`config.mk`:
```
export PLATFORM = ihp-sg13g2
export DESIGN_NAME = alu_sequencer
export DESIGN_NICKNAME = d
export VERILOG_FILES = /design/src/rtl/alu_sequencer.sv
export SDC_FILE = /design/constraint.sdc
export NUM_CORES = 1
export LEC_CHECK = 0
export BUFFER_PORTS_ARGS = -buffer_cell sg13g2_buf_2
export CAP_MARGIN = 25
export CORE_MARGIN = 35
export CORE_UTILIZATION = 35
export DETAILED_ROUTE_END_ITERATION = 16
export RECOVER_POWER = 50
export SYNTH_ARGS = -nofsm -noshare
export SYNTH_HDL_FRONTEND = slang
export SYNTH_SLANG_ARGS = --single-unit
export TNS_END_PERCENT = 30
```
`constraint.sdc`:
```
create_clock -name clk_i -period 1.5 [get_ports clk_i]
set_clock_uncertainty 0.1 [all_clocks]
set_input_delay 0.3 -clock clk_i [delete_from_list [all_inputs] [get_ports clk_i]]
set_output_delay 0.3 -clock clk_i [all_outputs]
set_load 0.005 [all_outputs]
```
`src/rtl/alu_sequencer.sv`:
```
// Multi-cycle FETCH/DECODE/EXEC/MEM/WB control sequencer for the lab ALU datapath.
// Owns the PC, resolves beq/bsq from ALU flags, stalls in MEM until MEM_READY.
module alu_sequencer #(
   parameter int PC_W    = 8,
   parameter int ALU_LAT = 1
) (
   input  logic            clk_i,
   input  logic            reset_n_i,
   input  logic            start_i,
   input  logic [15:0]     instr_i,
   input  logic            zero_i,
   input  logic            equal_i,
   input  logic            mem_ready_i,
   output logic [PC_W-1:0] pc_o,
   output logic [3:0]      alu_op_o,
   output logic [3:0]      rf_ra_o,
   output logic [3:0]      rf_rb_o,
   output logic [3:0]      rf_wa_o,
   output logic            rf_we_o,
   output logic            rf_wsel_o,
   output logic            mem_we_o,
   output logic            mem_re_o,
   output logic            busy_o,
   output logic            halted_o
);

   typedef enum logic [2:0] {
      S_IDLE, S_FETCH, S_DECODE, S_EXEC, S_MEM, S_WB, S_HALTED
   } state_t;

   localparam logic [1:0] EXEC_LAST = 2'(ALU_LAT - 1);

   state_t          state_q;
   logic [PC_W-1:0] pc_q;
   logic [15:0]     ir_q;
   logic [1:0]      exec_cnt_q;
   logic [3:0]      alu_op_q;
   logic [3:0]      rf_wa_q;
   logic            rf_we_q;
   logic            rf_wsel_q;
   logic            mem_we_q;
   logic            mem_re_q;
   logic            busy_q;
   logic            halted_q;

   logic [3:0]      dec_op;
   logic [3:0]      ir_op;
   logic [PC_W-1:0] pc_inc_d;
   logic [PC_W-1:0] pc_br_d;
   logic            take_d;
   logic            ir_is_alu;

   assign dec_op    = instr_i[15:12];
   assign ir_op     = ir_q[15:12];
   assign pc_inc_d  = pc_q + PC_W'(1);
   // imm4 is signed; PC_W must be wider than 4 for the sign extension.
   assign pc_br_d   = pc_inc_d + {{(PC_W-4){ir_q[3]}}, ir_q[3:0]};
   assign take_d    = ((ir_op == 4'd5) && equal_i) || ((ir_op == 4'd10) && zero_i);
   assign ir_is_alu = (ir_op == 4'd2) || (ir_op == 4'd3) || (ir_op == 4'd4) ||
                      (ir_op == 4'd8) || (ir_op == 4'd9);

   always_ff @(posedge clk_i) begin
      if (!reset_n_i) begin
         state_q    <= S_IDLE;
         pc_q       <= '0;
         ir_q       <= '0;
         exec_cnt_q <= '0;
         alu_op_q   <= '0;
         rf_wa_q    <= '0;
         rf_we_q    <= 1'b0;
         rf_wsel_q  <= 1'b0;
         mem_we_q   <= 1'b0;
         mem_re_q   <= 1'b0;
         busy_q     <= 1'b0;
         halted_q   <= 1'b0;
      end else begin
         rf_we_q <= 1'b0;
         case (state_q)
            S_IDLE, S_HALTED: begin
               if (start_i) begin
                  state_q  <= S_FETCH;
                  pc_q     <= '0;
                  busy_q   <= 1'b1;
                  halted_q <= 1'b0;
               end
            end
            S_FETCH: state_q <= S_DECODE;
            S_DECODE: begin
               // Read addresses come straight out of IR, so they hold until the next DECODE.
               ir_q <= instr_i;
               if (dec_op == 4'd1) begin
                  state_q  <= S_HALTED;
                  busy_q   <= 1'b0;
                  halted_q <= 1'b1;
               end else if ((dec_op == 4'd0) || (dec_op >= 4'd11)) begin
                  state_q <= S_FETCH;
                  pc_q    <= pc_inc_d;
               end else begin
                  state_q    <= S_EXEC;
                  alu_op_q   <= dec_op;
                  exec_cnt_q <= '0;
               end
            end
            S_EXEC: begin
               if (exec_cnt_q != EXEC_LAST) begin
                  exec_cnt_q <= exec_cnt_q + 2'd1;
               end else if ((ir_op == 4'd6) || (ir_op == 4'd7)) begin
                  state_q  <= S_MEM;
                  mem_we_q <= (ir_op == 4'd6);
                  mem_re_q <= (ir_op == 4'd7);
               end else if (ir_is_alu) begin
                  state_q   <= S_WB;
                  rf_we_q   <= 1'b1;
                  rf_wa_q   <= ir_q[11:8];
                  rf_wsel_q <= 1'b0;
               end else begin
                  state_q  <= S_FETCH;
                  alu_op_q <= '0;
                  pc_q     <= take_d ? pc_br_d : pc_inc_d;
               end
            end
            S_MEM: begin
               if (mem_ready_i) begin
                  mem_we_q <= 1'b0;
                  mem_re_q <= 1'b0;
                  if (ir_op == 4'd7) begin
                     state_q   <= S_WB;
                     rf_we_q   <= 1'b1;
                     rf_wa_q   <= ir_q[11:8];
                     rf_wsel_q <= 1'b1;
                  end else begin
                     state_q  <= S_FETCH;
                     alu_op_q <= '0;
                     pc_q     <= pc_inc_d;
                  end
               end
            end
            S_WB: begin
               state_q  <= S_FETCH;
               alu_op_q <= '0;
               pc_q     <= pc_inc_d;
            end
            default: state_q <= S_IDLE;
         endcase
      end
   end

   assign pc_o      = pc_q;
   assign alu_op_o  = alu_op_q;
   assign rf_ra_o   = ir_q[7:4];
   assign rf_rb_o   = ir_q[3:0];
   assign rf_wa_o   = rf_wa_q;
   assign rf_we_o   = rf_we_q;
   assign rf_wsel_o = rf_wsel_q;
   assign mem_we_o  = mem_we_q;
   assign mem_re_o  = mem_re_q;
   assign busy_o    = busy_q;
   assign halted_o  = halted_q;

endmodule

```
==> qor.yml, run 1 <==
sta:
  slew_violations: 0
  tns_ns: 0
  timing.final.crit_share_pct: 95.3
  setup_viol: 0
  drv_fanout: 0
  slew_headroom_pct: 90.3
  max_freq_mhz: 699
  hold_violations: 0
  period_needed_ns: 1.43
  rsz0062_at_grt: "true"
  tightest_slew_ns: 0.242
clock_tree:
  cts_made_buffers: 9
  cts_root_buf: "buf_4"
  cts_tree: "built"
  clkSinkCount: 43
  clk_latency_ns: 0.23
  cts_hold_buf: 0
  clkTransAtPathRegs_ns: 0.05
  cts_max_level: 3
  clockBufferDepth: 2
global_route:
  grt_pass1_wl_um: 18300
  antenna_found_initial: 0
  gr-total-overflow: 0
  grt_usage_pct: 4.35
  grt_pass1_vias: 2876
  grt_max_degree: 9
floorplan:
  fp-row-count: 31
  ioPinCount: 52
  dieArea_um2: 36500
  initial_core_util_pct: 36.3
  core_um2: 14200
  chipHeight_um: 191
  taps: 0
  die_w_um: 191
synth:
  synthXorXnorAreaFrac_pct: 3.11
  yosysSeqAreaShare_pct: 41.0
  synthMuxAreaShare_pct: 1.41
  yosysUniqueCellTypes: 38
  syn_area_per_cell_um2: 14.3
  synth.top_cell.area_share_pct: 41.0
  syn_area_um2: 5140
  synth_comb_area_leader: "simple AND/OR/NAND/NOR gates"
  synthSimpleGateAreaFrac_pct: 26.2
  synth_cells: 359
  synth_area_leader_cell: "dfrbpq_1"
  netlist_top_cells_area: "dfrbpq_1 (41%), a21oi_1 (8.3%), o21ai_1 (7.4%)"
  synth-seq-cells: 43
  synth_compound_area_share_pct: 20.3
  synth_warnings: 1
worst_hold_path:
  hold_start: "instr_i[9]"
  hold-path-cell-count: 3
  hold_class: "in2reg"
  min_to: "ir_q[9]"
pwr:
  power_density_nw_per_um2: 520
  p_leak_nw: 506
  vdd_drop_max_uv: 7820
worst_setup_path:
  reg2reg_slack_ns: 0.07
  path_max_fanout: 8
  cp-start-kind: "register"
  r2r_cells: 8
  r2r-end: "pc_o[0]"
  arrival_ns: 1.42
  end_kind: "register"
  required_ns: 1.49
  rr_startpoint: "state_q[2]"
  crit_type: "reg2reg"
  worstSetupStartpoint: "state_q[2]"
route:
  drt_pre_antenna_iters: 5
  ant_nets: 0
  wl_um: 12000
  post_drt_wl_per_cell_um: 23.6
  vias: 2907
  drt_iter0_drc: 173
  via_per_inst: 5.72
  drcViolationCount: 0
final_layout:
  layout.cells.non_filler: 508
  final_area_um2: 6320
  drive_above_1_share_pct: 15.0
  syn_to_final_growth_pct: 23.1
  finalNetCount: 527
  diodes: 0
placed_design:
  placedCellCount: 487
  gp_congestion: 0.505
  hpwlAfterDp_um: 9810
  placedInstanceArea_um2: 6060
  buffer_ports.inserted: 51
run_status:
  outcome: "completed"
run:
  max-cap-violations: 0
layout make-up:
class / count / area, µm²
sequential: 43 / 2120
inverter: 18 / 99.8
clock inverter: 5 / 27.2
fill: 920 / 7850
timing repair buffer: 120 / 983
multi-input combinational: 270 / 2650
tie: 43 / 312
clock buffer: 9 / 131
per-stage QoR:
stage	setup WS, ns	util, %	hold slack (ns)	power, W
global placement	-0.0260	42.8	0.177	0.00272
global route	-0.0454	44.6	0.107	0.00346
detailed placement	-0.0555	42.8	0.181	0.00275
CTS	0.00420	43.9	0.119	0.00326
finish	0.0703	44.6	0.138	0.00329
floorplan	0.127	-	0.172	0.00252
Yosys cell counts:
master and n:
buf_4 2, buf_16 1, and3_1 2, a21o_1 2, a221oi_1 7, buf_2 4
nand3b_1 4, buf_8 3, nand2_1 40, nor4_2 2, tiehi 1, nand2b_2 1
nand3_1 10, nand2b_1 11, dfrbpq_1 43, or2_1 1, xor2_1 2, or3_1 3
buf_1 17, a21oi_1 47, nor2_1 31, and4_1 3, and2_1 5, a22oi_1 6
xnor2_1 9, nor3_1 12, a21oi_2 3, nor2b_1 4, o21ai_1 42, inv_1 17
inv_2 1, nor2b_2 2, mux2_1 4, nor4_1 5, nor3_2 2, nand4_1 6
and3_2 1, nor2_2 3
kinds of logic (layout without fill, tap and decap cells):
group / Yosys count / after routing
xor gates and xnor gates: 11 / 11
DFF: 43 / 43
buffers and inverters: 45 / 152
and+or+nand+nor: 148 / 148
muxes: 4 / 4
AOI/OAI and AO/OA: 107 / 107
other: 1 / 43
layout by cell type, fill, tap and decap left out, types with 10 or more instances in the layout:
cell      Yosys  routed
tiehi         1      43
buf_2         4      37
inv_1        17      22
nand3_1      10      10
nand2_1      40      40
dfrbpq_1     43      38
buf_1        17      78
a21oi_1      47      46
nor3_1       12      12
buf_4         2      13
nand2b_1     11      10
o21ai_1      42      42
nor2_1       31      31
how the worst max path moves through the flow:
stage / end / slack [ns] / depth (start not counted)
floorplan: pc_o[0] / 0.13 / 8
global placement: pc_o[5] / -0.03 / 9
detailed placement: pc_o[2] / -0.06 / 9
CTS: rf_wa_o[1] / 0.004 / 9
global route: rf_wa_o[1] / -0.05 / 9
finish: pc_o[0] / 0.07 / 8
worst max-delay path, cell delays in order, from the launching register on:
cell and delay (ns):
dfrbpq_2 0.19, buf_4 0.11, buf_1 0.11, nor4_1 0.08, nor3_2 0.15, and4_2 0.24, buf_1 0.10, o21ai_1 0.05
a221oi_1 0.15
where the power goes:
part	internal, W	switching [W]
sequential	0.00174	0.0000772
combinational	0.000399	0.000570
clock	0.000231	0.000271
total	0.00237	0.000918
registers in the layout, summed over array words and instances, names as in the netlist:
name        cells
alu_op_o        4
state_q         3
rf_wa_o         4
halted_o        1
ir_q           16
mem_we_o        1
exec_cnt_q      2
pc_o            8
rf_we_o         1
mem_re_o        1
rf_wsel_o       1
busy_o          1
repair_timing:
action | CTS | global route
setup buffers | 0 | 7
gates resized for setup | 0 | 20
endpoints found under the setup margin | 0 | 15
hold endpoints to repair | 0 | 0
metal layers:
| metal | part of all wire, % | vias to the layer above | track usage [%] | routed length, µm |
|---|---|---|---|---|
| Metal3 | 44 | 79 | 6.89 | 5270 |
| Metal4 | 3.3 | 0 | 0.0357 | 395 |
| Metal2 | 53 | 1294 | 10.9 | 6350 |
| Metal1 | - | 1534 | - | - |
| Metal5 | 0 | - | 0 | 0 |
No activity file was read; power rests on OpenSTA's default activity.
==> run 2: changes to the inputs <==
--- a/config.mk
+++ b/config.mk
@@ -7,7 +7,7 @@
 export LEC_CHECK = 0
 export BUFFER_PORTS_ARGS = -buffer_cell sg13g2_buf_2
 export CAP_MARGIN = 25
-export CORE_MARGIN = 35
+export CORE_MARGIN = 20
 export CORE_UTILIZATION = 35
 export DETAILED_ROUTE_END_ITERATION = 16
 export RECOVER_POWER = 50
==> qor.yml, run 2 (same netlist as run 1, synthesis figures left out) <==
global_route:
  grt_usage_pct: 5.99  # +1.6 points
  grt_pass1_vias: 2885  # +0.31%
  antenna_found_initial: 0  # unchanged
  grt_max_degree: 9  # unchanged
  gr-total-overflow: 0  # unchanged
  grt_pass1_wl_um: 17900  # -2.4%
route:
  drcViolationCount: 0  # unchanged
  drt_iter0_drc: 133  # -23%
  metal3_length_um: 5030  # -4.4%
  drt_pre_antenna_iters: 4  # -1
  metal4WireLength_um: 449  # +14%
  wl_um: 11600  # -3.2%
  maxUsedRoutingLayer: "Metal5"
  via_per_inst: 5.79  # +1.2%
  vias: 2942  # +1.2%
  ant_nets: 0  # unchanged
  post_drt_wl_per_cell_um: 22.9  # -3.2%
  wl_metal2_um: 6140  # -3.3%
worst_setup_path:
  crit_buf_inv: 3  # unchanged
  cpMaxStageDelayCell: "nand3b_1"
  max_stage_delay_ns: 0.25  # about the same
  critical_path.top_delay_family: "simple AND/OR/NAND/NOR gates"
  crit_chain: "nand3b_1, buf_2, nor3_2, nor3_2, and4_2, buf_2, buf_1, a221oi_1"
  path_max_fanout: 7  # -1
  crit_type: "reg2reg"
  end_kind: "register"
  arrival_ns: 1.42  # about the same
  cp-start-kind: "register"
  required_ns: 1.50  # about the same
placed_design:
  placedCellCount: 484  # -0.62%
  hpwlAfterDp_um: 9250  # -5.7%
  gp_congestion: 0.504  # -0.22%
  buffer_ports.inserted: 51  # unchanged
  placedInstanceArea_um2: 6040  # -0.30%
sta:
  worst_hold_slack_ns: 0.136  # -0.00200 ns
  setup_viol: 0  # unchanged
  hold_violations: 0  # unchanged
  timing.final.crit_share_pct: 94.5  # -0.76 points
  tightest_slew_ns: 0.282  # +0.0405 ns
  slew_headroom_pct: 88.7  # -1.6 points
  drv_fanout: 0  # unchanged
  rsz0062_at_grt: "true"
  max_freq_mhz: 705  # +0.81%
  slew_violations: 0  # unchanged
  period_needed_ns: 1.42  # -0.0114 ns
floorplan:
  taps: 0  # unchanged
  dieArea_um2: 26000  # -29%
  fp-row-count: 31  # unchanged
  initial_core_util_pct: 36.3  # unchanged
  core_um2: 14200  # unchanged
  die_w_um: 161  # -16%
  ioPinCount: 52  # unchanged
  chipHeight_um: 161  # -16%
clock_tree:
  clk_latency_ns: 0.23  # about the same
  cts_max_level: 3  # unchanged
  clockBufferDepth: 2  # unchanged
  cts_tree: "built"
  cts_made_buffers: 9  # unchanged
  clkTransAtPathRegs_ns: 0.05  # about the same
  clkSinkCount: 43  # unchanged
  cts_root_buf: "buf_4"
pwr:
  total_power_w: 0.00331  # +0.64%
  vdd_drop_max_uv: 6290  # -20%
  seqPwrFrac_pct: 55.5  # +0.3 points
  p_comb_share_pct: 29.2  # -0.3 points
  p_switching_w: 0.000938  # +2.2%
  power_density_nw_per_um2: 523  # +0.67%
  p_leak_nw: 504  # -0.33%
  intPower_w: 0.00237  # about the same
  p_sw_share_pct: 28.4  # +0.43 points
  clkPwrFrac_pct: 15.3  # about the same
final_layout:
  final_cell_mix: "buf_1 (81), a21oi_1 (46), tiehi (43)"
  final_common_cell: "buf_1"
  syn_to_final_growth_pct: 23.0  # about the same
  largest_register_ffs: 16  # unchanged
  layout.cells.non_filler: 508  # unchanged
  diodes: 0  # unchanged
  final_area_um2: 6320  # about the same
  finalNetCount: 527  # unchanged
  drive_above_1_share_pct: 15.4  # +0.39 points
  top_register: "ir_q"
run:
  max-cap-violations: 0  # unchanged
run_status:
  outcome: "completed"
worst_hold_path:
  hold_class: "in2reg"
run 2: metrics by stage:
step                      setup TNS, ns  setup slack, ns  utilization [%]
after floorplan                       0            0.127                -
after global placement          -0.0386          -0.0130             42.6
after detailed placement         -0.411          -0.0874             42.6
after CTS                             0           0.0124             43.8
after global routing            -0.0239          -0.0214             44.6
final                                 0           0.0818             44.6
run 2: area by class of cell:
type	count	area (µm²)
tie	43	312
fill	927	7850
clock buffer	9	131
inverter	18	99.8
timing repair buffer	120	967
multi-input combinational	270	2670
sequential	43	2120
clock inverter	5	27.2
run 2: repair_timing:
item,in CTS,in global routing
cloned,0,0
hold buffers,0,0
pin swaps,1,10
setup endpoints to repair,2,18
setup buffers,1,9
resized for setup,1,24
run 2: metal layers:
layer	GRT usage, %	up-vias
Metal4	0.105	2
Metal5	0	-
Metal2	15.3	1333
Metal1	-	1532
Metal3	9.32	75
run 2: worst paths after layout:
| path | end | cells after the start | slack, ns | start |
|---|---|---|---|---|
| worst max-delay path | pc_o[0] | 8 | 0.08 | state_q[2] |
| worst min-delay path | ir_q[10] | 3 | 0.14 | instr_i[10] |
| worst min register to register | busy_o | 2 | 0.19 | busy_o |
| worst max register to register | pc_o[0] | 8 | 0.08 | state_q[2] |
run 2: worst reg2reg max path: stages (launching register included):
cell and delay (ns):
dfrbpq_2 0.22, nand3b_1 0.25, buf_2 0.15, nor3_2 0.10, nor3_2 0.06, and4_2 0.11, buf_2 0.09, buf_1 0.08
a221oi_1 0.13
run 2: power by group through the flow:
| stage | logic, W | registers [W] | clock network (W) |
|---|---|---|---|
| 4_1_cts | 0.000922 | 0.00182 | 0.000535 |
| 3_5_place_dp | 0.000916 | 0.00184 | 0 |
| 3_3_place_gp | 0.000889 | 0.00184 | 0 |
| 5_1_grt | 0.00106 | 0.00185 | 0.000576 |
| 2_1_floorplan | 0.000692 | 0.00183 | 0 |
| 6_report | 0.000966 | 0.00184 | 0.000505 |
==> run 3: changes to the inputs <==
--- a/config.mk
+++ b/config.mk
@@ -5,10 +5,12 @@
 export SDC_FILE = /design/constraint.sdc
 export NUM_CORES = 1
 export LEC_CHECK = 0
+export ABC_AREA = 1
 export BUFFER_PORTS_ARGS = -buffer_cell sg13g2_buf_2
 export CAP_MARGIN = 25
 export CORE_MARGIN = 20
 export CORE_UTILIZATION = 35
+export CTS_CLUSTER_SIZE = 7
 export DETAILED_ROUTE_END_ITERATION = 16
 export RECOVER_POWER = 50
 export SYNTH_ARGS = -nofsm -noshare
==> constraint.sdc (replaced) <==
create_clock -name clk_i -period 1.35 [get_ports clk_i]
set_clock_uncertainty 0.1 [all_clocks]
set_input_delay 0.27 -clock clk_i [delete_from_list [all_inputs] [get_ports clk_i]]
set_output_delay 0.27 -clock clk_i [all_outputs]
set_load 0.005 [all_outputs]
==> qor.yml, run 3 <==
run_status:
  outcome: "finished, violations left"
  violations: "setup timing"
worst_setup_path:
  cp-start-kind: "register"
  path_max_fanout: 5  # -2
  end_kind: "register"
  crit_type: "reg2reg"
  arrival_ns: 1.71  # +0.29 ns
  required_ns: 1.37  # -0.13 ns
route:
  via_per_inst: 5.03  # -13%
  drt_iter0_drc: 161  # +21%
  drt_pre_antenna_iters: 4  # unchanged
  wl_um: 10600  # -8.6%
  maxUsedRoutingLayer: "Metal4"
  wl_metal2_um: 6040  # -1.5%
  metal4WireLength_um: 388  # -14%
  drcViolationCount: 0  # unchanged
  ant_nets: 0  # unchanged
  post_drt_wl_per_cell_um: 19.4  # -15%
  vias: 2757  # -6.3%
  metal3_length_um: 4200  # -17%
pwr:
  p_leak_nw: 385  # -24%
  power_density_nw_per_um2: 772  # +47%
  vdd_drop_max_uv: 8510  # +35%
synth:
  syn_area_um2: 4460  # -13%
  synth.top_cell.area_share_pct: 47.2  # +6.2 points
  synth_warnings: 1  # unchanged
  synth_cells: 320  # -11%
  netlist_top_cells_area: "dfrbpq_1 (47%), a21oi_1 (10%), o21ai_1 (7.1%)"
  yosysUniqueCellTypes: 24  # -37%
  synth_ff_type: "dfrbpq_1"
  synth.most_common_cell: "inv_1"
  yosysSeqAreaShare_pct: 47.2  # +6.2 points
  synth_area_leader_cell: "dfrbpq_1"
  synth-seq-cells: 43  # unchanged
  synth.top_cells.by_count: "inv_1 (51), a21oi_1 (49), dfrbpq_1 (43), o21ai_1 (35), nand2_1 (30)"
  syn_area_per_cell_um2: 13.9  # -2.5%
floorplan:
  initial_core_util_pct: 36.3  # about the same
  fp-row-count: 29  # -6.5%
  die_w_um: 153  # -5.1%
  ioPinCount: 52  # unchanged
  taps: 0  # unchanged
  dieArea_um2: 23400  # -10%
  core_um2: 12300  # -13%
  chipHeight_um: 153  # -5.1%
sta:
  layout_setup_ws_ns: -0.342  # -0.423 ns
  timing.final.crit_share_pct: 125  # +31 points
  period_needed_ns: 1.69  # +0.273 ns
  slew_headroom_pct: 91.4  # +2.7 points
  worst_hold_slack_ns: 0.100  # -0.0359 ns
  drv_fanout: 0  # unchanged
  tightest_slew_ns: 0.215  # -0.0676 ns
  tns_ns: -2.55  # -2.55 ns
  slew_violations: 0  # unchanged
  rsz0062_at_grt: "true"
  setup_viol: 23  # +23
  hold_violations: 0  # unchanged
  max_freq_mhz: 591  # -16%
global_route:
  grt_pass1_vias: 2828  # -2.0%
  grt_pass1_wl_um: 16900  # -5.4%
  antenna_found_initial: 0  # unchanged
  grt_max_degree: 9  # unchanged
  gr-total-overflow: 0  # unchanged
  grt_usage_pct: 6.25  # +0.26 points
final_layout:
  finalNetCount: 565  # +7.2%
  syn_to_final_growth_pct: 45.7
  final_cell_mix: "buf_1 (140), buf_2 (46), inv_1 (45)"
  drive_above_1_share_pct: 20.8  # +5.4 points
  final_common_cell: "buf_1"
  diodes: 0  # unchanged
  largest_register_ffs: 16  # unchanged
  top_register: "ir_q"
run:
  max-cap-violations: 0  # unchanged
clock_tree:
  clkSinkCount: 43  # unchanged
  clockBufferDepth: 2  # unchanged
  cts_made_buffers: 9  # unchanged
  cts_root_buf: "buf_4"
  cts_tree: "built"
  clkTransAtPathRegs_ns: 0.05  # about the same
  clk_latency_ns: 0.24  # about the same
  cts_hold_buf: 0  # unchanged
  cts_max_level: 3  # unchanged
placed_design:
  gp_congestion: 0.507  # +0.62%
  buffer_ports.inserted: 51  # unchanged
  hpwlAfterDp_um: 7980  # -14%
worst_hold_path:
  hold_class: "in2reg"
## run 3: through the flow
| step | std cells | power [W] | instance area (µm²) | utilization, % | setup WS (ns) |
|---|---|---|---|---|---|
| 6_report | 548 | 0.00502 | 6500 | 52.8 | -0.342 |
| 5_1_grt | 548 | 0.00536 | 6500 | 52.8 | -0.437 |
| 4_1_cts | 546 | 0.00493 | 6460 | 52.5 | -0.241 |
| 3_5_place_dp | 502 | 0.00409 | 5950 | 48.3 | -0.292 |
| 3_3_place_gp | 502 | 0.00403 | 5950 | 48.3 | -0.195 |
| 2_1_floorplan | 362 | 0.00335 | 4830 | - | -0.122 |
## run 3: cell type report
cell class | instances | area [µm²]
Sequential cell | 43 | 2120
Fill cell | 772 | 5810
Timing Repair Buffer | 186 | 1470
Clock inverter | 5 | 27.2
Clock buffer | 11 | 145
Multi-Input combinational cell | 209 | 2100
Inverter | 51 | 334
Tie cell | 43 | 312
## run 3: worst max-delay path, stage by stage (launching register included)
cell	delay [ns]
dfrbpq_2	0.22
nand3_1	0.08
buf_2	0.11
nor2_2	0.09
xnor2_1	0.12
inv_1	0.08
nor2_2	0.07
inv_2	0.04
nand3_1	0.07
nand4_1	0.19
a21oi_2	0.14
nand2_2	0.07
nand2_2	0.03
nand3_1	0.10
a21oi_2	0.08
## run 3: metal layers
layer | up-vias | global-route usage (%)
Metal5 | - | 0
Metal4 | 0 | 0.234
Metal3 | 63 | 9.11
Metal2 | 1191 | 16.6
Metal1 | 1503 | -
## run 3: repair_timing
item                                    in CTS  in global routing
endpoints found under the hold margin        0                  0
setup buffers                               29                 10
gates resized for setup                     32                 21
endpoints found under the setup margin      19                 31
pin swaps                                   23                 21
## run 3: report_power, final
| group | switching [W] | internal (W) | total (W) |
|---|---|---|---|
| clock network | 0.000309 | 0.000273 | 0.000582 |
| logic | 0.00116 | 0.000972 | 0.00213 |
| registers | 0.000128 | 0.00217 | 0.00230 |
| total | 0.00160 | 0.00342 | 0.00502 |
## run 3: kinds of logic after synthesis
| kind of cell | share of synthesized area [%] |
|---|---|
| buf+inv | 8.98 |
| compound gates | 21.6 |
| simple gates | 18.8 |
| xor+xnor | 3.25 |
| other cells | 0.163 |
| flops | 47.2 |
## run 3: path summary, 6_finish.rpt
path | start | to | slack (ns) | depth (start not counted)
setup / recovery | pc_o[1] | pc_o[7] | -0.34 | 14
hold reg to reg | ir_q[11] | rf_wa_o[3] | 0.19 | 2
setup reg to reg | pc_o[1] | pc_o[7] | -0.34 | 14
hold / removal | instr_i[4] | ir_q[4] | 0.10 | 3
